This design was run with a modified .lib file in place of the original IHP SG13G2 PDK's. Gate delays, capacitances and power were changed (see the excerpt below), so these are not the results of the original IHP SG13G2. The PDK's .lef, .gds and wire RC files are unchanged.

===== src/rtl/rect_pkg.sv =====
`default_nettype none
// ============================================================================
// Module      : rect_pkg
// Description : Shared types for the rect position update scheduler.
//               - rect_pos_t      : one (x,y) coordinate pair, 12 bits each
//               - sched_state_t   : scheduler FSM states
//               - SLOT_CYCLES_DEF : default per-slot timeout in clock cycles
// Revision    : 1.0 - initial release
// ============================================================================
package rect_pkg;

    localparam int SLOT_CYCLES_DEF = 64;

    typedef struct packed {
        logic [11:0] x;
        logic [11:0] y;
    } rect_pos_t;

    typedef enum logic [2:0] {
        IDLE   = 3'd0,
        SNAP   = 3'd1,
        GRANT  = 3'd2,
        WAIT   = 3'd3,
        COMMIT = 3'd4
    } sched_state_t;

endpackage
`default_nettype wire


===== src/rtl/rr_pick.sv =====
`default_nettype none
// ============================================================================
// Module      : rr_pick
// Description : Combinational round-robin first-set finder. Scans vec
//               starting at index start, wrapping at N, and returns the
//               first set bit.
// Ports       : vec    in  N      candidate bits
//               start  in  PTR_W  index to begin the scan at
//               onehot out N      one-hot of the chosen bit (0 if none)
//               idx    out PTR_W  index of the chosen bit
//               valid  out 1      at least one bit of vec is set
// Revision    : 1.0 - initial release
// ============================================================================
module rr_pick #(
    parameter int N     = 4,
    parameter int PTR_W = (N > 1) ? $clog2(N) : 1
) (
    input  logic [N-1:0]     vec,
    input  logic [PTR_W-1:0] start,
    output logic [N-1:0]     onehot,
    output logic [PTR_W-1:0] idx,
    output logic             valid
);

    logic [PTR_W-1:0] w_k;

    always_comb begin : p_pick
        onehot = '0;
        idx    = '0;
        valid  = 1'b0;
        w_k    = '0;
        for (int i = 0; i < N; i++) begin
            // Modulo keeps the scan correct for non-power-of-two N.
            w_k = PTR_W'((int'(start) + i) % N);
            if (!valid && vec[w_k]) begin
                valid       = 1'b1;
                idx         = w_k;
                onehot[w_k] = 1'b1;
            end
        end
    end

endmodule
`default_nettype wire


===== src/rtl/rect_update_sched.sv =====
`default_nettype none
// ============================================================================
// Module      : rect_update_sched
// Description : Frame-synchronous scheduler sharing one position bank among
//               N rect controllers. On each vblank rise the request vector
//               is snapshotted; each requester gets one slot in round-robin
//               order, its (x,y) is captured into a shadow register, and all
//               shadows are committed to the output bank in a single cycle.
// Ports       : clk          in   1      pixel clock
//               rst_n        in   1      async active-low reset
//               vblank       in   1      vertical blank, level
//               req          in   N      client wants a slot this frame
//               done         in   N      client position valid (1-cycle)
//               cl_xpos/ypos in   Nx12   client positions
//               grant        out  N      one-hot or zero slot owner
//               xpos/ypos    out  Nx12   committed position bank
//               commit       out  1      pulse when the bank updates
//               timeout_err  out  N      sticky per-client slot timeout
// Revision    : 1.0 - initial release
// ============================================================================
module rect_update_sched
    import rect_pkg::*;
#(
    parameter int N_CLIENTS   = 4,
    parameter int SLOT_CYCLES = SLOT_CYCLES_DEF
) (
    input  logic                      clk,
    input  logic                      rst_n,
    input  logic                      vblank,
    input  logic [N_CLIENTS-1:0]      req,
    input  logic [N_CLIENTS-1:0]      done,
    input  logic [N_CLIENTS-1:0][11:0] cl_xpos,
    input  logic [N_CLIENTS-1:0][11:0] cl_ypos,
    output logic [N_CLIENTS-1:0]      grant,
    output logic [N_CLIENTS-1:0][11:0] xpos,
    output logic [N_CLIENTS-1:0][11:0] ypos,
    output logic                      commit,
    output logic [N_CLIENTS-1:0]      timeout_err
);

    localparam int c_ptr_w = $clog2(N_CLIENTS);
    localparam int c_cnt_w = (SLOT_CYCLES > 1) ? $clog2(SLOT_CYCLES) : 1;
    localparam logic [c_cnt_w-1:0] c_cnt_last = c_cnt_w'(SLOT_CYCLES - 1);
    localparam logic [c_ptr_w-1:0] c_ptr_last = c_ptr_w'(N_CLIENTS - 1);

    sched_state_t r_state, w_state_nx;

    logic                        r_vblank_prv;
    logic [N_CLIENTS-1:0]        r_pend;
    logic [N_CLIENTS-1:0]        r_grant;
    logic [c_ptr_w-1:0]          r_gidx;
    logic [c_cnt_w-1:0]          r_cnt;
    logic [c_ptr_w-1:0]          r_rr_ptr;
    logic                        r_first_vld;
    logic [c_ptr_w-1:0]          r_first_idx;
    rect_pos_t [N_CLIENTS-1:0]   r_shadow;
    logic [N_CLIENTS-1:0][11:0]  r_xpos;
    logic [N_CLIENTS-1:0][11:0]  r_ypos;
    logic                        r_commit;
    logic [N_CLIENTS-1:0]        r_timeout_err;

    logic [N_CLIENTS-1:0]        w_pick_oh;
    logic [c_ptr_w-1:0]          w_pick_idx;
    logic                        w_pick_vld;
    logic                        w_vb_rise;
    logic                        w_hit;

    // FSM strobes
    logic w_snap, w_issue, w_take, w_tmo, w_abort, w_cnt_inc, w_commit_now;

    rr_pick #(
        .N     (N_CLIENTS),
        .PTR_W (c_ptr_w)
    ) u_rr_pick (
        .vec    (r_pend),
        .start  (r_rr_ptr),
        .onehot (w_pick_oh),
        .idx    (w_pick_idx),
        .valid  (w_pick_vld)
    );

    assign w_vb_rise = vblank & ~r_vblank_prv;
    // Only the current slot owner's done counts; strays from others are dropped.
    assign w_hit     = |(done & r_grant);

    always_ff @(posedge clk or negedge rst_n) begin : p_state
        if (!rst_n) r_state <= IDLE;
        else        r_state <= w_state_nx;
    end

    always_comb begin : p_fsm_next
        w_state_nx   = r_state;
        w_snap       = 1'b0;
        w_issue      = 1'b0;
        w_take       = 1'b0;
        w_tmo        = 1'b0;
        w_abort      = 1'b0;
        w_cnt_inc    = 1'b0;
        w_commit_now = 1'b0;
        case (r_state)
            IDLE: begin
                if (w_vb_rise) w_state_nx = SNAP;
            end
            SNAP: begin
                w_snap     = 1'b1;
                w_state_nx = GRANT;
            end
            GRANT: begin
                if (!vblank) begin
                    w_abort    = 1'b1;
                    w_state_nx = COMMIT;
                end else if (w_pick_vld) begin
                    w_issue    = 1'b1;
                    w_state_nx = WAIT;
                end else begin
                    w_state_nx = COMMIT;
                end
            end
            WAIT: begin
                // Leaving vblank ends the frame; done beats timeout.
                if (!vblank) begin
                    w_abort    = 1'b1;
                    w_state_nx = COMMIT;
                end else if (w_hit) begin
                    w_take     = 1'b1;
                    w_state_nx = GRANT;
                end else if (r_cnt == c_cnt_last) begin
                    w_tmo      = 1'b1;
                    w_state_nx = GRANT;
                end else begin
                    w_cnt_inc  = 1'b1;
                end
            end
            COMMIT: begin
                w_commit_now = 1'b1;
                w_state_nx   = IDLE;
            end
            default: w_state_nx = IDLE;
        endcase
    end

    always_ff @(posedge clk or negedge rst_n) begin : p_datapath
        if (!rst_n) begin
            r_vblank_prv  <= 1'b0;
            r_pend        <= '0;
            r_grant       <= '0;
            r_gidx        <= '0;
            r_cnt         <= '0;
            r_rr_ptr      <= '0;
            r_first_vld   <= 1'b0;
            r_first_idx   <= '0;
            r_shadow      <= '0;
            r_xpos        <= '0;
            r_ypos        <= '0;
            r_commit      <= 1'b0;
            r_timeout_err <= '0;
        end else begin
            r_vblank_prv <= vblank;
            r_commit     <= w_commit_now;

            if (w_snap) begin
                r_pend      <= req;
                r_first_vld <= 1'b0;
            end

            if (w_issue) begin
                r_grant <= w_pick_oh;
                r_gidx  <= w_pick_idx;
                r_cnt   <= '0;
                // Remember the frame's first owner to rotate fairness next frame.
                if (!r_first_vld) begin
                    r_first_vld <= 1'b1;
                    r_first_idx <= w_pick_idx;
                end
            end

            if (w_take) begin
                r_shadow[r_gidx].x <= cl_xpos[r_gidx];
                r_shadow[r_gidx].y <= cl_ypos[r_gidx];
                r_pend[r_gidx]     <= 1'b0;
                r_grant            <= '0;
            end

            if (w_tmo) begin
                r_timeout_err[r_gidx] <= 1'b1;
                r_pend[r_gidx]        <= 1'b0;
                r_grant               <= '0;
            end

            if (w_abort) begin
                r_pend  <= '0;
                r_grant <= '0;
            end

            if (w_cnt_inc) r_cnt <= r_cnt + c_cnt_w'(1);

            if (w_commit_now) begin
                for (int i = 0; i < N_CLIENTS; i++) begin
                    r_xpos[i] <= r_shadow[i].x;
                    r_ypos[i] <= r_shadow[i].y;
                end
                if (r_first_vld) begin
                    r_rr_ptr <= (r_first_idx == c_ptr_last) ? '0
                                                            : r_first_idx + c_ptr_w'(1);
                end
            end
        end
    end

    assign grant       = r_grant;
    assign xpos        = r_xpos;
    assign ypos        = r_ypos;
    assign commit      = r_commit;
    assign timeout_err = r_timeout_err;

endmodule
`default_nettype wire


===== config.mk =====
export PLATFORM = ihp-sg13g2
export DESIGN_NAME = rect_update_sched
export DESIGN_NICKNAME = d
export VERILOG_FILES = /design/src/rtl/rect_pkg.sv /design/src/rtl/rr_pick.sv /design/src/rtl/rect_update_sched.sv
export SDC_FILE = /design/constraint.sdc
export NUM_CORES = 1
export LEC_CHECK = 0
export BUFFER_PORTS_ARGS = -buffer_cell sg13g2_buf_1
export CELL_PAD_IN_SITES_DETAIL_PLACEMENT = 0
export CELL_PAD_IN_SITES_GLOBAL_PLACEMENT = 1
export CORE_MARGIN = 17
export CORE_UTILIZATION = 40
export CTS_CLUSTER_DIAMETER = 40
export DETAILED_ROUTE_END_ITERATION = 8
export GPL_TIMING_DRIVEN = 0
export LIB_FILES = /design/modified/sg13g2_stdcell_typ_1p20V_25C.lib
export PLACE_DENSITY_LB_ADDON = 0.1
export SYNTH_ARGS = -nofsm -noshare
export SYNTH_HDL_FRONTEND = slang
export SYNTH_SLANG_ARGS = --single-unit

===== constraint.sdc =====
create_clock -name clk -period 2.42 [get_ports clk]
set_input_delay 0.363 -clock clk [delete_from_list [all_inputs] [get_ports clk]]
set_output_delay 0.363 -clock clk [all_outputs]
set_load 0.02 [all_outputs]

===== ihp-sg13g2_excerpts/config.mk =====
# Excerpt of ihp-sg13g2/config.mk
# A value set with ?= is a default, which the design's own settings replace.
export DONT_USE_CELLS += \
sg13g2_lgcp_1 \
sg13g2_sighold \
sg13g2_slgcp_1 \
sg13g2_dfrbp_2
export MIN_ROUTING_LAYER    ?= Metal2
export MAX_ROUTING_LAYER    ?= Metal5

===== ihp-sg13g2_excerpts/tech.lef =====
# Excerpt of ihp-sg13g2/lef/sg13g2_tech.lef
LAYER Metal1
  TYPE ROUTING ;
  DIRECTION HORIZONTAL ;
  PITCH 0.42 ;
  WIDTH 0.16 ;
END Metal1
LAYER Metal2
  TYPE ROUTING ;
  DIRECTION VERTICAL ;
  PITCH 0.48 ;
  WIDTH 0.20 ;
END Metal2
LAYER Metal3
  TYPE ROUTING ;
  DIRECTION HORIZONTAL ;
  PITCH 0.42 ;
  WIDTH 0.20 ;
END Metal3
LAYER Metal4
  TYPE ROUTING ;
  DIRECTION VERTICAL ;
  PITCH 0.48 ;
  WIDTH 0.20 ;
END Metal4
LAYER Metal5
  TYPE ROUTING ;
  DIRECTION HORIZONTAL ;
  PITCH 0.42 ;
  WIDTH 0.20 ;
END Metal5
# Excerpt of ihp-sg13g2/lef/sg13g2_stdcell.lef
SITE CoreSite
  CLASS CORE ;
  SIZE 0.48 BY 3.78 ;
END CoreSite

===== ihp-sg13g2_excerpts/setRC.tcl =====
# Excerpt of ihp-sg13g2/setRC.tcl
# Resistance in kohm and capacitance in pF, per um of wire. Final timing uses extracted values instead.
set_layer_rc -layer Metal2 -resistance 2.53519E-03 -capacitance 1.69121E-04
set_layer_rc -layer Metal3 -resistance 1.54329E-03 -capacitance 1.82832E-04
set_layer_rc -layer Metal4 -resistance 6.31424E-04 -capacitance 1.66454E-04
set_layer_rc -layer Metal5 -resistance 6.84051E-04 -capacitance 8.57431E-05
set_wire_rc -signal -resistance 2.07259E-03 -capacitance 1.73072E-04
set_wire_rc -clock -resistance 2.48603E-03 -capacitance 1.44812E-04

===== ihp-sg13g2_excerpts/modified/cells.lib =====
/* modified .lib: these are not the original PDK's values */
/* Excerpt of the modified library that the flow read. Cells: for some kinds of gate, the type with
   the most total area after synthesis of the first run. It also covers part of the worst setup path
   after layout of the first run. Some of that path's arcs have their delay table, with only the
   index points near the path's slews and loads. Of an arc's conditions, only those that set its
   delay on the path are kept. The other tables are samples, cut to their first index points. Other
   cells, attributes and tables are omitted. */
/* /design/modified/sg13g2_stdcell_typ_1p20V_25C.lib (modified) */
library (sg13g2_stdcell_typ_1p20V_25C) {
  delay_model : table_lookup;
  capacitive_load_unit (1,pf);
  leakage_power_unit : "1pW";
  time_unit : "1ns";
  voltage_unit : "1V";
  nom_voltage : 1.2;
  power_lut_template (POWER_7x7ds1) {
    variable_1 : input_transition_time;
    variable_2 : total_output_net_capacitance;
  }
  lu_table_template (TIMING_DELAY_7x7ds1) {
    variable_1 : input_net_transition;
    variable_2 : total_output_net_capacitance;
  }
  power_lut_template (passive_POWER_7x1ds1) {
    variable_1 : input_transition_time;
  }
  cell (sg13g2_a21o_1) {
    area : 12.7008;
    cell_leakage_power : 321.341;
    pin (X) {
      direction : "output";
      function : "((A1*A2)+B1)";
      timing () {
        related_pin : "A1";
        timing_sense : positive_unate;
        timing_type : combinational;
        cell_rise (TIMING_DELAY_7x7ds1) {
          index_1 ("0.0186, 0.0966");
          index_2 ("0.001, 0.0234, 0.039");
          values ( \
            "0.0767303, 0.143887, 0.185699", \
            "0.110811, 0.178086, 0.219878" \
          );
        }
      }
    }
    pin (A1) {
      direction : "input";
      capacitance : 0.00285346;
    }
    pin (A2) {
      direction : "input";
      capacitance : 0.00294771;
    }
    pin (B1) {
      direction : "input";
      capacitance : 0.00276321;
    }
  }
  cell (sg13g2_and2_1) {
    area : 9.072;
    cell_leakage_power : 216.048;
    pin (X) {
      direction : "output";
      function : "(A*B)";
      timing () {
        related_pin : "A";
        timing_sense : positive_unate;
        timing_type : combinational;
        cell_rise (TIMING_DELAY_7x7ds1) {
          index_1 ("0.0186, 0.0966, 0.174");
          index_2 ("0.001, 0.0234, 0.039");
          values ( \
            "0.0636456, 0.129679, 0.171634", \
            "0.0945477, 0.161515, 0.203397", \
            "0.114827, 0.182587, 0.224686" \
          );
        }
      }
    }
    pin (A) {
      direction : "input";
      capacitance : 0.00205947;
    }
    pin (B) {
      direction : "input";
      capacitance : 0.00205426;
    }
  }
  cell (sg13g2_buf_1) {
    area : 7.2576;
    pin (X) {
      direction : "output";
      function : "A";
      timing () {
        related_pin : "A";
        timing_sense : positive_unate;
        timing_type : combinational;
        cell_rise (TIMING_DELAY_7x7ds1) {
          index_1 ("0.0186, 0.0966");
          index_2 ("0.001, 0.0234, 0.039, 0.0648, 0.108, 0.18");
          values ( \
            "0.0392637, 0.0910989, 0.125524, 0.182347, 0.277266, 0.435462", \
            "0.0655497, 0.11789, 0.152371, 0.209105, 0.304169, 0.462289" \
          );
        }
      }
    }
    pin (A) {
      direction : "input";
      capacitance : 0.00183335;
    }
  }
  cell (sg13g2_buf_2) {
    area : 9.072;
    cell_leakage_power : 461.124;
    pin (X) {
      direction : "output";
      function : "A";
    }
    pin (A) {
      direction : "input";
      capacitance : 0.0021216;
    }
  }
  cell (sg13g2_dfrbpq_1) {
    area : 48.9888;
    cell_leakage_power : 1021.03;
    pin (Q) {
      direction : "output";
      function : "IQ";
      timing () {
        related_pin : "CLK";
        timing_sense : non_unate;
        timing_type : rising_edge;
        cell_rise (TIMING_DELAY_7x7ds1) {
          index_1 ("0.0186, 0.0966, 0.174");
          index_2 ("0.001, 0.0234");
          values ( \
            "0.123486, 0.175029", \
            "0.153168, 0.205165", \
            "0.173446, 0.225348" \
          );
        }
      }
    }
    pin (CLK) {
      direction : "input";
      capacitance : 0.00235423;
      internal_power () {
        rise_power (passive_POWER_7x1ds1) {
          index_1 ("0.0186, 0.0966");
          values ( \
            "0.0111573, 0.0107671" \
          );
        }
      }
    }
    pin (D) {
      direction : "input";
      capacitance : 0.00120668;
    }
    pin (RESET_B) {
      direction : "input";
      capacitance : 0.00432366;
    }
    ff (IQ,IQN) {
      clear : "RESET_B'";
      clocked_on : "CLK";
      next_state : "D";
    }
  }
  cell (sg13g2_inv_1) {
    area : 5.4432;
    cell_leakage_power : 105.215;
    pin (Y) {
      direction : "output";
      function : "!(A)";
      timing () {
        related_pin : "A";
        timing_sense : negative_unate;
        timing_type : combinational;
        cell_rise (TIMING_DELAY_7x7ds1) {
          index_1 ("0.0186, 0.0966");
          index_2 ("0.001, 0.0234");
          values ( \
            "0.0141896, 0.0585789", \
            "0.027485, 0.0878915" \
          );
        }
      }
    }
    pin (A) {
      direction : "input";
      capacitance : 0.00321154;
    }
  }
  cell (sg13g2_mux2_1) {
    area : 18.144;
    cell_leakage_power : 320.241;
    pin (X) {
      direction : "output";
      function : "(!S*A0)+(S*A1)";
      timing () {
        related_pin : "S";
        timing_sense : negative_unate;
        timing_type : combinational;
        when : "(A0 * !A1)";
        cell_fall (TIMING_DELAY_7x7ds1) {
          index_1 ("0.174, 0.3294");
          index_2 ("0.001, 0.0234");
          values ( \
            "0.164276, 0.22028", \
            "0.190215, 0.246299" \
          );
        }
      }
      internal_power () {
        related_pin : "S";
        rise_power (POWER_7x7ds1) {
          index_1 ("0.0186, 0.0966");
          index_2 ("0.001, 0.0234");
          values ( \
            "0.0125259, 0.0130512", \
            "0.0123999, 0.0128985" \
          );
        }
      }
    }
    pin (A0) {
      direction : "input";
      capacitance : 0.00247469;
    }
    pin (A1) {
      direction : "input";
      capacitance : 0.0025673;
    }
    pin (S) {
      direction : "input";
      capacitance : 0.00449478;
    }
  }
  cell (sg13g2_nand2_1) {
    area : 7.2576;
    cell_leakage_power : 182.803;
    pin (Y) {
      direction : "output";
      function : "!(A*B)";
    }
    pin (A) {
      direction : "input";
      capacitance : 0.00328996;
    }
    pin (B) {
      direction : "input";
      capacitance : 0.00339506;
    }
  }
  cell (sg13g2_nand2_2) {
    area : 10.8864;
    pin (Y) {
      direction : "output";
      function : "!(A*B)";
      timing () {
        related_pin : "A";
        timing_sense : negative_unate;
        timing_type : combinational;
        cell_fall (TIMING_DELAY_7x7ds1) {
          index_1 ("0.0966, 0.174");
          index_2 ("0.001, 0.0468");
          values ( \
            "0.0447711, 0.156294", \
            "0.0556226, 0.189376" \
          );
        }
      }
    }
    pin (A) {
      direction : "input";
      capacitance : 0.00637445;
    }
    pin (B) {
      direction : "input";
      capacitance : 0.00651297;
    }
  }
  cell (sg13g2_nor4_2) {
    area : 21.7728;
    cell_leakage_power : 335.219;
    pin (Y) {
      direction : "output";
      function : "!(A+B+C+D)";
      timing () {
        related_pin : "C";
        timing_sense : negative_unate;
        timing_type : combinational;
        cell_rise (TIMING_DELAY_7x7ds1) {
          index_1 ("0.0186, 0.0966, 0.174");
          index_2 ("0.001, 0.0468");
          values ( \
            "0.0832555, 0.33352", \
            "0.1048, 0.357292", \
            "0.119283, 0.379394" \
          );
        }
      }
    }
    pin (A) {
      direction : "input";
      capacitance : 0.0051254;
    }
    pin (B) {
      direction : "input";
      capacitance : 0.00508827;
    }
    pin (C) {
      direction : "input";
      capacitance : 0.00504813;
    }
    pin (D) {
      direction : "input";
      capacitance : 0.00492523;
    }
  }
  cell (sg13g2_o21ai_1) {
    area : 9.072;
    cell_leakage_power : 207.69;
    pin (Y) {
      direction : "output";
      function : "!((A1+A2)*B1)";
      timing () {
        related_pin : "A1";
        timing_sense : negative_unate;
        timing_type : combinational;
        cell_rise (TIMING_DELAY_7x7ds1) {
          index_1 ("0.0186, 0.0966");
          index_2 ("0.001, 0.0234");
          values ( \
            "0.0380997, 0.127467", \
            "0.0543485, 0.145938" \
          );
        }
      }
      internal_power () {
        related_pin : "B1";
        rise_power (POWER_7x7ds1) {
          index_1 ("0.0186, 0.0966, 0.174");
          index_2 ("0.001, 0.0234, 0.039");
          values ( \
            "0.00258921, 0.00337439, 0.00336273", \
            "0.00235473, 0.00301353, 0.00307311", \
            "0.00258143, 0.00279237, 0.00300084" \
          );
        }
      }
    }
    pin (A1) {
      direction : "input";
      capacitance : 0.0032704;
    }
    pin (A2) {
      direction : "input";
      capacitance : 0.00324038;
    }
    pin (B1) {
      direction : "input";
      capacitance : 0.00311334;
    }
  }
  cell (sg13g2_or2_1) {
    area : 9.072;
    cell_leakage_power : 252.769;
    pin (X) {
      direction : "output";
      function : "(A+B)";
      timing () {
        related_pin : "A";
        timing_sense : positive_unate;
        timing_type : combinational;
        cell_rise (TIMING_DELAY_7x7ds1) {
          index_1 ("0.0186, 0.0966");
          index_2 ("0.001, 0.0234");
          values ( \
            "0.054112, 0.117447", \
            "0.0897892, 0.153627" \
          );
        }
      }
    }
    pin (A) {
      direction : "input";
      capacitance : 0.00204906;
    }
    pin (B) {
      direction : "input";
      capacitance : 0.00190661;
    }
  }
  cell (sg13g2_xor2_1) {
    area : 14.5152;
    cell_leakage_power : 219.932;
    pin (X) {
      direction : "output";
      function : "(A^B)";
      timing () {
        related_pin : "A";
        timing_sense : non_unate;
        timing_type : combinational;
        cell_rise (TIMING_DELAY_7x7ds1) {
          index_1 ("0.0186, 0.0966");
          index_2 ("0.001, 0.0234, 0.039");
          values ( \
            "0.0422829, 0.13728, 0.202344", \
            "0.0628845, 0.161112, 0.226387" \
          );
        }
      }
    }
    pin (A) {
      direction : "input";
      capacitance : 0.00620489;
    }
    pin (B) {
      direction : "input";
      capacitance : 0.00554646;
    }
  }
}

(results with the modified .lib)
# Yosys cells after proc, flatten, opt, wreduce, memory -nomap -nowiden
# Index checks and enable logic that the tools add are counted.
# W data, S select, Z words.
[op_classes] bitwise_logic=11 add_sub_neg=5 mux=79 n_lt_le_gt_ge=10 eq_ne=8 reduce_logical=19
[op_table] op="$bwmux W96" n=2
[op_table] op="$demux W24 S2" n=2
[op_table] op="$bmux W12 S2" n=2
[op_table] op="$mux W4" n=12
[op_table] op="$mux W12" n=3
[op_table] op="$mux W1" n=34
[op_table] op="$mux W24" n=1
[op_table] op="$mux W3" n=6
[op_table] op="$or A4 B4 Y4" n=4
[op_table] op="$lt A2 B3 Y1 const B" n=5
[op_table] op="$and A4 B4 Y4" n=3
[op_table] op="$mux W6" n=2
[op_table] op="$pmux W3 S4" n=1
[op_table] op="$demux W1 S2" n=5
[op_table] op="$ge A2 B1 Y1 const B" n=5
[op_table] op="$mux W2" n=5
[op_table] op="$bmux W1 S2" n=4
[op_table] op="$logic_and A1 B1 Y1" n=8
[op_table] op="$add A6 B1 Y6 const B" n=1
[op_table] op="$eq A3 B2 Y1 const B" n=2
[op_table] op="$eq A6 B6 Y1 const B" n=1
[op_table] op="$reduce_and A2 Y1" n=3
[op_table] op="$add A2 B1 Y2 const B" n=2
[op_table] op="$add A2 B2 Y2 const B" n=2
[op_table] op="other kinds (14)" n=17
[word_totals] register_bits=222 input_bits=107 out_inout_bits=105

# Logic depth before layout (Yosys ltp)
# Gate-level depths: netlist of the first run.
[depth] ltp_word=19 ltp_mapped=8 depth_no_buf=4

# Cells and area by module
# Synthesis of the first run repeated with hierarchy kept, for this count alone.
[hier_totals] hier_cells=613 area_unflattened_um2=16839.1
[modules_own_cells] mod="rect_update_sched" area_each_um2=16508.8 cells_per_inst=581 seq_area_each_um2=10875.5 n_inst=1
[modules_own_cells] mod="rr_pick" area_each_um2=330.2 cells_per_inst=32 seq_area_each_um2=0.0 n_inst=1

# Worst setup path before layout of the first run
# No wires, ideal clock.
[synth_timing] kind="input port to flip-flop" startpoint="input port vblank" endpoint="register r_shadow[16] (netlist bit)" path_buffers=3 stages=7 path_slack_ns=1.248 arrival_time_ns=1.077 setup_ns=0.095 required_time_ns=2.325 path_cell_list="buf_4 > and2_1 > buf_2 > nand2_2 > nor4_2 > buf_8 > mux2_1"
[synth_between] elab_chain_cells=2
[synth_lines] element="from (decl)" line_no="rect_update_sched.sv:29" source="input logic vblank,"
[synth_lines] element="$mux W1" line_no="rect_update_sched.sv:121" source="if (!vblank) begin"
[synth_lines] element="$mux W1" line_no="rect_update_sched.sv:100" source="case (r_state)"
[synth_lines] element="to (decl)" line_no="rect_update_sched.sv:56" source="rect_pos_t [N_CLIENTS-1:0] r_shadow;"
# No other way between the ends.
# A chain may end at the register's enable or synchronous reset.

# Worst setup path after layout of the first run
[layout_timing] startpoint="register r_state[1]" endpoint="register r_shadow[66] (netlist bit)"
[layout_between] elab_chain_cells=2
[layout_lines] element="from (decl)" line_no="rect_update_sched.sv:46" source="sched_state_t r_state, w_state_nx;"
[layout_lines] element="from (signal assigned)" line_no="rect_update_sched.sv:88" source="else r_state <= w_state_nx;"
[layout_lines] element="$eq A3 B2 Y1" line_no="rect_update_sched.sv:100"
[layout_lines] element="$mux W1" line_no="rect_update_sched.sv:100"
# No other way between the ends.

# The excerpt's cells in the synthesized netlist of the first run
[synth_cell_usage] lib_cell="dfrbpq_1" n=222 area_um2=10875.5
[synth_cell_usage] lib_cell="mux2_1" n=198 area_um2=3592.5
[synth_cell_usage] lib_cell="o21ai_1" n=17 area_um2=154.2
[synth_cell_usage] lib_cell="buf_2" n=15 area_um2=136.1
[synth_cell_usage] lib_cell="a21o_1" n=9 area_um2=114.3
[synth_cell_usage] lib_cell="buf_1" n=15 area_um2=108.9
[synth_cell_usage] lib_cell="nand2_1" n=15 area_um2=108.9
[synth_cell_usage] lib_cell="nor4_2" n=4 area_um2=87.1
[synth_cell_usage] lib_cell="inv_1" n=15 area_um2=81.6
[synth_cell_usage] lib_cell="and2_1" n=8 area_um2=72.6
[synth_cell_usage] lib_cell="or2_1" n=6 area_um2=54.4
[synth_cell_usage] lib_cell="xor2_1" n=3 area_um2=43.5
[synth_cell_usage] lib_cell="nand2_2" n=1 area_um2=10.9
[synth_cell_usage] lib_cell="other types (21)" n=86 area_um2=1333.3
[synth_cell_usage] lib_cell="total" n=614 area_um2=16773.9

# Cell delays on the worst setup path of the routed design of the first run
# Extracted parasitics: loads include the wires, and delays are computed at the effective capacitance, not at the whole load.
[layout_path_start] kind="flip-flop to flip-flop" launch_clock_arrival_ns=0.2155
[layout_arcs] lib_cell="dfrbpq_1" arc="CLK->Q" edges="rise->rise" input_wire_delay_ns=0.0000 in_slew_ns=0.0168 load_pF=0.0152 arc_delay_ns=0.1553 out_arrival_ns=0.3708
[layout_arcs] lib_cell="buf_16" arc="A->X" edges="rise->rise" input_wire_delay_ns=0.0002 in_slew_ns=0.0553 load_pF=0.0123 arc_delay_ns=0.0600 out_arrival_ns=0.4310
[layout_arcs] lib_cell="buf_1" arc="A->X" edges="rise->rise" input_wire_delay_ns=0.0001 in_slew_ns=0.0149 load_pF=0.0369 arc_delay_ns=0.1192 out_arrival_ns=0.5503
[layout_arcs] lib_cell="nor2b_2" arc="B_N->Y" edges="rise->rise" input_wire_delay_ns=0.0003 in_slew_ns=0.1229 load_pF=0.0324 arc_delay_ns=0.1983 out_arrival_ns=0.7489
[layout_arcs] lib_cell="nand2_2" arc="A->Y" edges="rise->fall" input_wire_delay_ns=0.0006 in_slew_ns=0.1356 load_pF=0.0258 arc_delay_ns=0.1163 out_arrival_ns=0.8658
[layout_arcs] lib_cell="nor4_2" arc="C->Y" edges="fall->rise" input_wire_delay_ns=0.0005 in_slew_ns=0.0960 load_pF=0.0321 arc_delay_ns=0.2755 out_arrival_ns=1.1418
[layout_arcs] lib_cell="buf_8" arc="A->X" edges="rise->rise" input_wire_delay_ns=0.0005 in_slew_ns=0.2895 load_pF=0.0312 arc_delay_ns=0.1244 out_arrival_ns=1.2666
[layout_arcs] lib_cell="buf_1" arc="A->X" edges="rise->rise" input_wire_delay_ns=0.0001 in_slew_ns=0.0319 load_pF=0.0744 arc_delay_ns=0.2070 out_arrival_ns=1.4737
[layout_arcs] lib_cell="mux2_1" arc="S->X" edges="rise->fall" input_wire_delay_ns=0.0013 in_slew_ns=0.2420 load_pF=0.0040 arc_delay_ns=0.1832 out_arrival_ns=1.6582
[layout_path_end] arrival_time_ns=1.6582 required_time_ns=2.5423 path_slack_ns=0.8841

(results with the modified .lib)
==> results of run 1 <==
placed cells by master, fill, tap and decap left out, types with 12 or more instances in the layout:
master	synthesis	routed
buf_1	15	291
dfrbpq_1	222	222
mux2_1	198	198
buf_16	1	50
buf_8	5	23
buf_2	15	22
o21ai_1	17	17
inv_1	15	15
nand2_1	15	15
mux4_1	12	12
cell families after synthesis:
logic type,after synthesis
xor gates and xnor gates,3
muxes,210
DFF,222
buffers and inverters,55
AOI/OAI and AO/OA,49
and+or+nand+nor,75
how the worst max path moves through the flow:
| stage | from | end | slack [ps] | depth (start not counted) |
|---|---|---|---|---|
| 6_report | r_state[1] | r_shadow[66] | 880 | 8 |
| 5_1_grt | r_state[1] | r_shadow[66] | 730 | 8 |
| 4_1_cts | r_state[1] | r_shadow[66] | 820 | 8 |
| 3_5_place_dp | vblank | r_shadow[68] | 730 | 9 |
| 3_3_place_gp | rst_n | r_shadow[79] | -1600 | 1 |
| 2_1_floorplan | vblank | r_shadow[16] | 1250 | 7 |
synth_stat cells, drive strengths merged, types with 8 or more instances:
cell type  count  area share
and2           8      0.0043
mux2         198        0.21
buf           40       0.028
a21oi          9      0.0049
nand2b         8      0.0043
mux4          12       0.027
a21o           9      0.0068
nand2         16      0.0071
inv           15      0.0049
nor2          11      0.0050
dfrbpq       222        0.65
o21ai         17      0.0092
state kept, by name, indices dropped and copies added, names as in the netlist, 3 cells and up:
register	count
xpos	48
grant	4
r_shadow	96
ypos	48
timeout_err	4
r_state	3
r_pend	4
r_cnt	6
routing by layer:
| metal | part of all wire | GRT usage | vias up |
|---|---|---|---|
| Metal1 | - | - | 3109 |
| Metal2 | 0.54 | 0.198 | 2718 |
| Metal3 | 0.46 | 0.133 | 46 |
| Metal4 | 0.0077 | 0 | 0 |
| Metal5 | 0 | 0 | - |
cell type report:
type / instances / area, µm² / area share
Clock buffer: 74 / 2710 / 0.125
Timing Repair Buffer: 276 / 2000 / 0.0927
Multi-Input combinational cell: 337 / 5350 / 0.248
Clock inverter: 14 / 120 / 0.00554
Inverter: 15 / 81.6 / 0.00378
Sequential cell: 222 / 10900 / 0.503
Buffer: 40 / 466 / 0.0216
worst max-delay path, delay by kind of cell (launching register included):
kind	cells	cell delay [ps]
muxes	1	180
DFF	1	160
and+or+nand+nor	3	600
buffers and inverters	4	510
per-stage QoR:
| stage | util | total power [W] | instances | area, µm² | hold WS [ps] |
|---|---|---|---|---|---|
| floorplan | - | 0.00750 | 614 | 16800 | 203 |
| global placement | 0.447 | 0.00814 | 825 | 18300 | 211 |
| detailed placement | 0.458 | 0.00823 | 890 | 18800 | 218 |
| CTS | 0.527 | 0.0150 | 978 | 21600 | 210 |
| global route | 0.527 | 0.0153 | 978 | 21600 | 201 |
| finish | 0.527 | 0.0149 | 978 | 21600 | 228 |
where the power goes:
group	internal [W]	switching, W	total [W]
Sequential	0.00581	0.000171	0.00598
Clock	0.00545	0.00124	0.00669
Combinational	0.00124	0.000963	0.00220
==> flow_summary_export.csv, run 1 <==
group,metric,value,unit
global_route,grt_first_pass_wirelength,52300,µm
clocking,postCtsResizedCells,0,
finish,layout.filler_cells,2130,
clocking,max-clock-path-buffers,3,
sta,timing.final.setup_violations,0,
synth,yosys.area_share.simple,0.0435,
synth,synthesis.nets,721,
floorplan,core_region_area,41000,µm²
place,placement.io_buffers,211,
finish,flow.area_growth_from_synthesis,28.8,%
sta,tightestPinTransition,289,ps
worst_setup_path,crit_path_start_kind,"register",
clocking,htree_levels,3,
power,power-per-cell-area,688,nW/µm²
route,post_drt_via_cell_ratio,6.01,
sta,timing.final.ws_setup,884,ps
route,route.final.wire_length,35000,µm
clocking,clk_latency,220,ps
worst_hold_path,hold_path.startpoint,"timeout_err[1]",
worst_setup_path,ordered_cell_list_for_the_critical_path,"buf_16, buf_1, nor2b_2, nand2_2, nor4_2, buf_8, buf_1, mux2_1",
worst_setup_path,worstPathMaxFanout,8,
sta,timing.final.crit_period,1540,ps
clocking,cts.reportedPaths.clkPinSlew,20,ps
sta,fanout_violations,0,
worst_hold_path,hold-path-cell-count,1,
global_route,grt_start_max_net_pins,9,
route,dr_wl_metal3,15900,µm
worst_setup_path,critPathCaptureType,"register",
synth,mapped_avg_cell_area,27.3,µm²
synth,main_combinational_cell_family_by_area_after_synthesis,"multiplexers",
global_route,first_global_vias,6505,
worst_setup_path,timing.critical_path.slowest_stage_cell,"nor4_2",
route,first_iter_violations,311,
worst_setup_path,worst_ep_arrival_time,1660,ps
finish,drive_above_1_share,0.124,
sta,setup_repair_after_global_routing_missed_its_margin,"no",
job,max_cap_violations,0,
worst_hold_path,hold_class,"register to register",
clocking,number_of_buffers_created_by_cts,52,
sta,max_freq,651,MHz
worst_setup_path,r2r_end,"r_shadow[66]",
synth,gate_count_post_synth,614,
route,vias,5873,
route,drt_pre_antenna_iters,4,
clocking,cts_root_buf,"buf_8",
synth,ys_ff_latch,222,
clocking,postCtsHoldBufs,0,
global_route,grt_usage,0.0809,
worst_setup_path,worst_r2r_startpoint,"r_state[1]",
floorplan,nWellTaps,0,
finish,insertedDiodeCount,0,
clocking,sink_count,222,
floorplan,die_area,57000,µm²
worst_setup_path,r2r_cells,8,
sta,finClkSkew,8.94,ps
synth,synth-compound-area-share,0.0315,
sta,layout_worst_path_cycle_share,0.635,
synth,synthesis.yosys.warnings,1,
global_route,antenna_found_initial,0,
worst_hold_path,worst_hold_path.endpoint,"timeout_err[1]",
floorplan,chipHeight,239,µm
worst_setup_path,critical-path-top-cell-by-count,"buf_1",
worst_setup_path,maximum_cell_stage_delay_along_the_critical_path,280,ps
route,postRouteAntennaNets,0,
route,metal4WireLength,270,µm
outcome,status,"complete, no violations",
global_route,grt-ovfl-total,0,
route,drc,0,
route,route.layer.metal2.wl,18800,µm
sta,drv_slew,0,
clocking,cts_tree,"done",
synth,synth_flop_cell,"dfrbpq_1",
floorplan,num_rows,53,
place,gp_congestion,0.560,
power,vdd.ir_drop.worst,10.4,mV
worst_setup_path,worstPathRequired,2540,ps
worst_setup_path,critical_path_start_end_classification,"register to register",
synth,post_synth_mux_area_share,0.241,
power,leakage,2380,nW
finish,final_net_count,1051,
sta,timing_hold_violations_final,0,
synth,synth_seq_area_share,0.648,
floorplan,die_w,239,µm
place,place_hpwl,27300,µm
floorplan,ios,212,
synth,yosys.cell_types.count,34,
worst_setup_path,rrSetupSlack,880,ps
synth,yosys.area_share.xor_xnor,0.00260,
clocking,post-cts-setup-buffers,0,
sta,remaining_max_slew_budget_at_the_tightest_pin,0.885,
synth,synth_area,16800,µm²
place,dp_worst_setup_slack,731,ps
route,wire_per_inst,35.8,µm
sta,fin_tns_setup,0,ps
floorplan,start_util,0.409,
No activity file was read; power rests on OpenSTA's default activity.
==> run 2: changes to the inputs <==
clock period = 1.4 ns   (was 2.42 ns; I/O delays follow)
(results with the modified .lib)
==> run 2 against run 1 <==
Sequential power grew 72%. Via count grew 0.85%. Core utilization grew 0.32 points. Clock skew is essentially flat. Power grew 73%. Final area grew 0.60%. Global-route usage is essentially flat. Critical path depth grew 2. Fmax grew 17%. First-iteration DRC count shrank 5.1%.
==> flow_summary_export.csv, run 2 (same netlist as run 1, synthesis figures left out) <==
group,metric,value,unit
floorplan,core_region_area,41000,µm²
finish,layout.cells.most_common,"buf_1",
route,vias,5923,
finish,largest-register,"r_shadow",
floorplan,start_util,0.409,
worst_setup_path,r2r_cells,10,
clocking,cts_root_buf,"buf_8",
worst_setup_path,critical_path_start_end_classification,"register to register",
floorplan,die_w,239,µm
floorplan,chipHeight,239,µm
worst_setup_path,worst_ep_arrival_time,1440,ps
sta,tightestPinTransition,286,ps
finish,flow.area_growth_from_synthesis,29.6,%
route,first_iter_violations,295,
worst_hold_path,hold-path-cell-count,1,
sta,setup_repair_after_global_routing_missed_its_margin,"no",
power,vdd.ir_drop.worst,23.7,mV
outcome,status,"complete, no violations",
floorplan,ios,212,
floorplan,nWellTaps,0,
sta,max_freq,759,MHz
sta,fin_tns_setup,0,ps
finish,design_area,21700,µm²
global_route,grt_start_max_net_pins,9,
place,dpl_cell_area,18800,µm²
clocking,postCtsHoldBufs,0,
route,drt_pre_antenna_iters,4,
power,leakage,2370,nW
global_route,grt-ovfl-total,0,
global_route,grt_usage,0.0811,
clocking,htree_levels,3,
worst_setup_path,worstPathRequired,1520,ps
route,postRouteAntennaNets,0,
route,drc,0,
worst_setup_path,worstPathMaxFanout,8,
place,place_hpwl,27300,µm
clocking,cts_tree,"done",
worst_setup_path,crit_path_start_kind,"register",
sta,timing.final.setup_violations,0,
route,route.final.wire_length,35000,µm
clocking,number_of_buffers_created_by_cts,52,
global_route,first_global_vias,6530,
sta,finClkSkew,8.81,ps
worst_setup_path,critPathCaptureType,"register",
place,gp_congestion,0.560,
clocking,cts.reportedPaths.clkPinSlew,20,ps
job,max_cap_violations,0,
clocking,clk_latency,220,ps
sta,timing_hold_violations_final,0,
finish,drive_above_1_share,0.142,
worst_hold_path,hold_class,"primary input to register",
sta,timing.final.crit_period,1320,ps
route,wire_per_inst,35.5,µm
global_route,grt_first_pass_wirelength,52400,µm
route,post_drt_via_cell_ratio,6.00,
clocking,sink_count,222,
floorplan,die_area,57000,µm²
floorplan,num_rows,53,
sta,fanout_violations,0,
power,power-per-cell-area,1190,nW/µm²
place,placement.io_buffers,211,
finish,most_frequent_cells_in_the_layout,"buf_1, dfrbpq_1, mux2_1, buf_16, buf_2",
finish,insertedDiodeCount,0,
clocking,max-clock-path-buffers,3,
sta,drv_slew,0,
sta,remaining_max_slew_budget_at_the_tightest_pin,0.886,
finish,largest_register_ffs,96,
global_route,antenna_found_initial,0,
finish,final_net_count,1060,
sta,layout_worst_path_cycle_share,0.941,
## run 2: cell types whose count changed in the layout (fill, tap and decap cells not counted)
cell / before / now
nor2_2: 1 / 4
nor4_2: 4 / 5
buf_2: 22 / 34
nor4_1: 1 / 0
nor2_1: 10 / 7
buf_1: 291 / 285
buf_4: 4 / 7
## run 2: metrics by stage
step / std cells / total power [W] / setup WS (ps) / hold slack (ps) / util
6_report: 987 / 0.0258 / 82.5 / 80.6 / 0.531
5_1_grt: 987 / 0.0265 / 0.680 / 47.8 / 0.531
4_1_cts: 985 / 0.0259 / 8.30 / 56.8 / 0.529
3_5_place_dp: 890 / 0.0142 / -191 / 218 / 0.458
3_3_place_gp: 825 / 0.0141 / -2470 / 211 / 0.447
2_1_floorplan: 614 / 0.0130 / 381 / 203 / -
## run 2: final cells by class
class / instances / area [µm²]
Buffer: 40 / 472
Clock buffer: 74 / 2710
Clock inverter: 14 / 120
Fill cell: 2132 / 19200
Inverter: 15 / 81.6
Multi-Input combinational cell: 337 / 5370
Sequential cell: 222 / 10900
Timing Repair Buffer: 285 / 2110
## run 2: critical path: stages, from the launching register on
cell	delay, ps
dfrbpq_1	160
buf_16	60
buf_1	120
nor2b_2	160
buf_2	100
and2_1	110
nand3_1	70
buf_2	80
buf_4	70
buf_1	150
mux2_1	150
## run 2: final timing paths
path	slack, ps	end	from
worst max-delay path	80	r_shadow[28]	r_state[1]
worst min-delay path	80	r_vblank_prv	vblank
worst max register to register	80	r_shadow[28]	r_state[1]
worst min register to register	230	timeout_err[1]	timeout_err[1]
max in group asynchronous	420	xpos[6]	rst_n
min in group asynchronous	370	ypos[8]	rst_n
## run 2: repair_timing
item	in CTS	in global routing
endpoints found under the setup margin	103	90
pin swaps	5	1
hold endpoints to repair	0	0
resized for setup	10	9
setup buffers	7	2
## run 2: power breakdown
| part | total [W] | switching [W] | internal (W) |
|---|---|---|---|
| Combinational | 0.00386 | 0.00168 | 0.00218 |
| Clock | 0.0116 | 0.00214 | 0.00943 |
| Sequential | 0.0103 | 0.000297 | 0.0100 |
## run 2: per-layer routing
metal | vias to the layer above | global-route usage | wire, µm
Metal1 | 3125 | - | -
Metal2 | 2747 | 0.198 | 18800
Metal3 | 51 | 0.133 | 16000
Metal4 | 0 | 0 | 225
Metal5 | - | 0 | 0
==> run 3: changes to the inputs <==
ABC_AREA = 1   (was not set)
SYNTH_HIERARCHICAL = 1   (was not set)
(results with the modified .lib)
==> run 3 against run 2 <==
Synthesized cell count increased by 55%. Clock power about the same. Highest routed layer is now Metal5. Sequential cell count unchanged. Sequential power increased by 15%. Fmax increased by 2.0%.
==> flow_summary_export.csv, run 3 <==
group,metric,value,unit
outcome,status,"complete, no violations",
power,intPower,0.0238,W
route,highest-signal-layer,"Metal5",
sta,timing.final.ws_setup,108,ps
global_route,grt_usage,0.0977,
place,dp_worst_setup_slack,-191,ps
sta,finClkSkew,7.74,ps
synth,synthMostInstantiatedCell,"dfrbpq_1",
clocking,sink_count,222,
worst_setup_path,rrSetupSlack,110,ps
worst_setup_path,critPathCaptureType,"register",
sta,timing.final.setup_violations,0,
sta,fin_tns_setup,0,ps
worst_setup_path,critical_path_start_end_classification,"register to register",
power,leakage,2550,nW
floorplan,core_region_area,44000,µm²
floorplan,die_area,60500,µm²
worst_setup_path,worst_ep_arrival_time,1420,ps
synth,synthesis.nets,1061,
sta,tightestPinTransition,501,ps
finish,final_net_count,1406,
synth,synth_top_cell_by_area,"dfrbpq_1",
floorplan,nWellTaps,0,
synth,synthesis.yosys.warnings,4,
route,drc,0,
sta,layout_worst_path_cycle_share,0.923,
synth,synth_area,18000,µm²
worst_setup_path,worstPathMaxFanout,8,
worst_setup_path,worstSetupEndpoint,"grant[0]",
route,dr_wl_metal3,22300,µm
floorplan,die_w,246,µm
power,power.share.sequential,0.393,
clocking,cts.reportedPaths.clkPinSlew,20,ps
synth,yosys.cell_types.count,28,
route,wire_per_inst,33.6,µm
finish,multi_input_area,5790,µm²
floorplan,start_util,0.409,
power,power.clock.fraction,0.391,
finish,drive_above_1_share,0.131,
route,vias,7657,
worst_setup_path,worst_r2r_startpoint,"r_rr_ptr[0]",
global_route,grt_first_pass_wirelength,65300,µm
power,vdd.ir_drop.worst,35.5,mV
place,placement.io_buffers,211,
clocking,clk_latency,220,ps
finish,most_frequent_cells_in_the_layout,"buf_1, dfrbpq_1, o21ai_1, nand2_1, inv_1",
floorplan,num_rows,55,
route,postRouteAntennaNets,0,
synth,synth.top_cells.by_area,"dfrbpq_1, o21ai_1, mux2_1",
finish,flow.area_growth_from_synthesis,28.2,%
synth,synth_flop_cell,"dfrbpq_1",
worst_setup_path,worstSetupStartpoint,"r_rr_ptr[0]",
power,p_comb_frac,0.216,
global_route,antenna_found_initial,0,
route,route.final.wire_length,44900,µm
global_route,first_global_vias,8173,
sta,timing.final.crit_period,1290,ps
synth,synth_top_area_share,0.605,
sta,fanout_violations,0,
clocking,number_of_buffers_created_by_cts,50,
sta,remaining_max_slew_budget_at_the_tightest_pin,0.800,
floorplan,ios,212,
synth,gate_count_post_synth,954,
power,netSwitchingPower,0.00611,W
finish,layout.cells.most_common,"buf_1",
clocking,max-clock-path-buffers,3,
finish,largest-register,"r_shadow",
worst_hold_path,hold_class,"primary input to register",
route,post_drt_via_cell_ratio,5.73,
route,metal4WireLength,387,µm
worst_setup_path,crit_path_start_kind,"register",
floorplan,chipHeight,246,µm
sta,max_freq,774,MHz
synth,ys_ff_latch,222,
sta,drv_slew,0,
power,power-per-cell-area,1300,nW/µm²
job,max_cap_violations,0,
finish,final_cells,1337,
finish,insertedDiodeCount,0,
global_route,grt-ovfl-total,0,
finish,largest_register_ffs,96,
route,first_iter_violations,297,
place,place_hpwl,36100,µm
finish,utilization,0.524,
place,numPlacedInstances,1246,
place,gp_congestion,0.571,
finish,seqCellArea,10900,µm²
worst_setup_path,r2r_end,"grant[0]",
synth,post_synth_most_frequent_cells,"dfrbpq_1, o21ai_1, nand2_1",
synth,mapped_avg_cell_area,18.8,µm²
clocking,postCtsHoldBufs,0,
clocking,cts_root_buf,"buf_8",
global_route,grt_start_max_net_pins,9,
power,power.share.switching,0.204,
worst_setup_path,r2r_cells,15,
clocking,htree_levels,3,
sta,timing_hold_violations_final,0,
sta,worst_hold_slack,89.2,ps
finish,layout.filler_cells,2444,
route,route.layer.metal2.wl,22200,µm
synth,synth_seq_area_share,0.605,
worst_setup_path,worstPathRequired,1530,ps
route,drt_pre_antenna_iters,4,
clocking,cts_tree,"done",
## run 3: changes by cell type after synthesis, moves of 7 or more
cell / previous run / this run
nor3_1: 1 / 22
nand2_1: 15 / 156
mux4_1: 12 / 0
nor2_1: 10 / 42
and2_1: 8 / 1
mux2_1: 198 / 86
buf_4: 4 / 20
buf_1: 15 / 5
inv_1: 15 / 102
nor2b_1: 3 / 39
nor2_2: 1 / 8
o21ai_1: 17 / 188
a21o_1: 9 / 2
a21oi_1: 9 / 0
## run 3: how the worst min path moves through the flow
stage	startpoint	end	slack, ps	cells after the start
floorplan	r_shadow[6]	r_shadow[6]	200	2
global placement	timeout_err[0]	timeout_err[0]	200	2
detailed placement	timeout_err[2]	timeout_err[2]	200	2
CTS	vblank	r_vblank_prv	70	1
global route	vblank	r_vblank_prv	70	1
finish	vblank	r_vblank_prv	90	1
## run 3: per-stage QoR
step / cell area, µm² / total power (W)
final: 23100 / 0.0299
after detailed placement: 20100 / 0.0183
after global placement: 19500 / 0.0181
after global routing: 23100 / 0.0310
after floorplan: 18000 / 0.0159
after CTS: 23000 / 0.0300
## run 3: layout make-up
class	instances	area share
Clock buffer	78	0.119
Timing Repair Buffer	293	0.0930
Multi-Input combinational cell	573	0.251
Buffer	47	0.0316
Clock inverter	12	0.00472
Inverter	112	0.0282
Sequential cell	222	0.472
## run 3: kinds of logic (layout without fill, tap and decap cells)
kind of cell / after synthesis / after routing / share of synthesized area
DFF: 222 / 222 / 0.605
and+or+nand+nor: 287 / 287 / 0.128
xor gates and xnor gates: 4 / 4 / 0.00323
buffers and inverters: 159 / 542 / 0.0767
AOI/OAI and AO/OA: 196 / 196 / 0.101
muxes: 86 / 86 / 0.0868
## run 3: timing repair
item / 4_1_cts / 5_1_grt
gates resized for setup: 7 / 11
pin swaps: 1 / 1
endpoints found under the setup margin: 29 / 50
setup buffers: 1 / 0
cloned: 0 / 0
## run 3: layer usage
layer,track usage,up-vias
Metal5,0,-
Metal4,0,2
Metal3,0.174,70
Metal2,0.221,3541
Metal1,-,4044
## run 3: power groups by stage
stage / Clock [W] / Combinational (W) / Sequential, W
4_1_cts: 0.0118 / 0.00651 / 0.0118
2_1_floorplan: 0 / 0.00381 / 0.0121
5_1_grt: 0.0120 / 0.00710 / 0.0119
6_report: 0.0117 / 0.00648 / 0.0118
3_3_place_gp: 0 / 0.00616 / 0.0119
3_5_place_dp: 0 / 0.00646 / 0.0118
## run 3: worst max-delay path: stages (launching register included)
cell	delay, ps
dfrbpq_1	170
buf_16	70
buf_4	90
buf_8	60
buf_2	90
nand2_1	50
o21ai_1	30
nor2_1	70
nand2_2	60
nand2_2	60
nor2_2	100
buf_8	80
buf_2	90
nand2_1	60
o21ai_1	30
nor2b_1	80
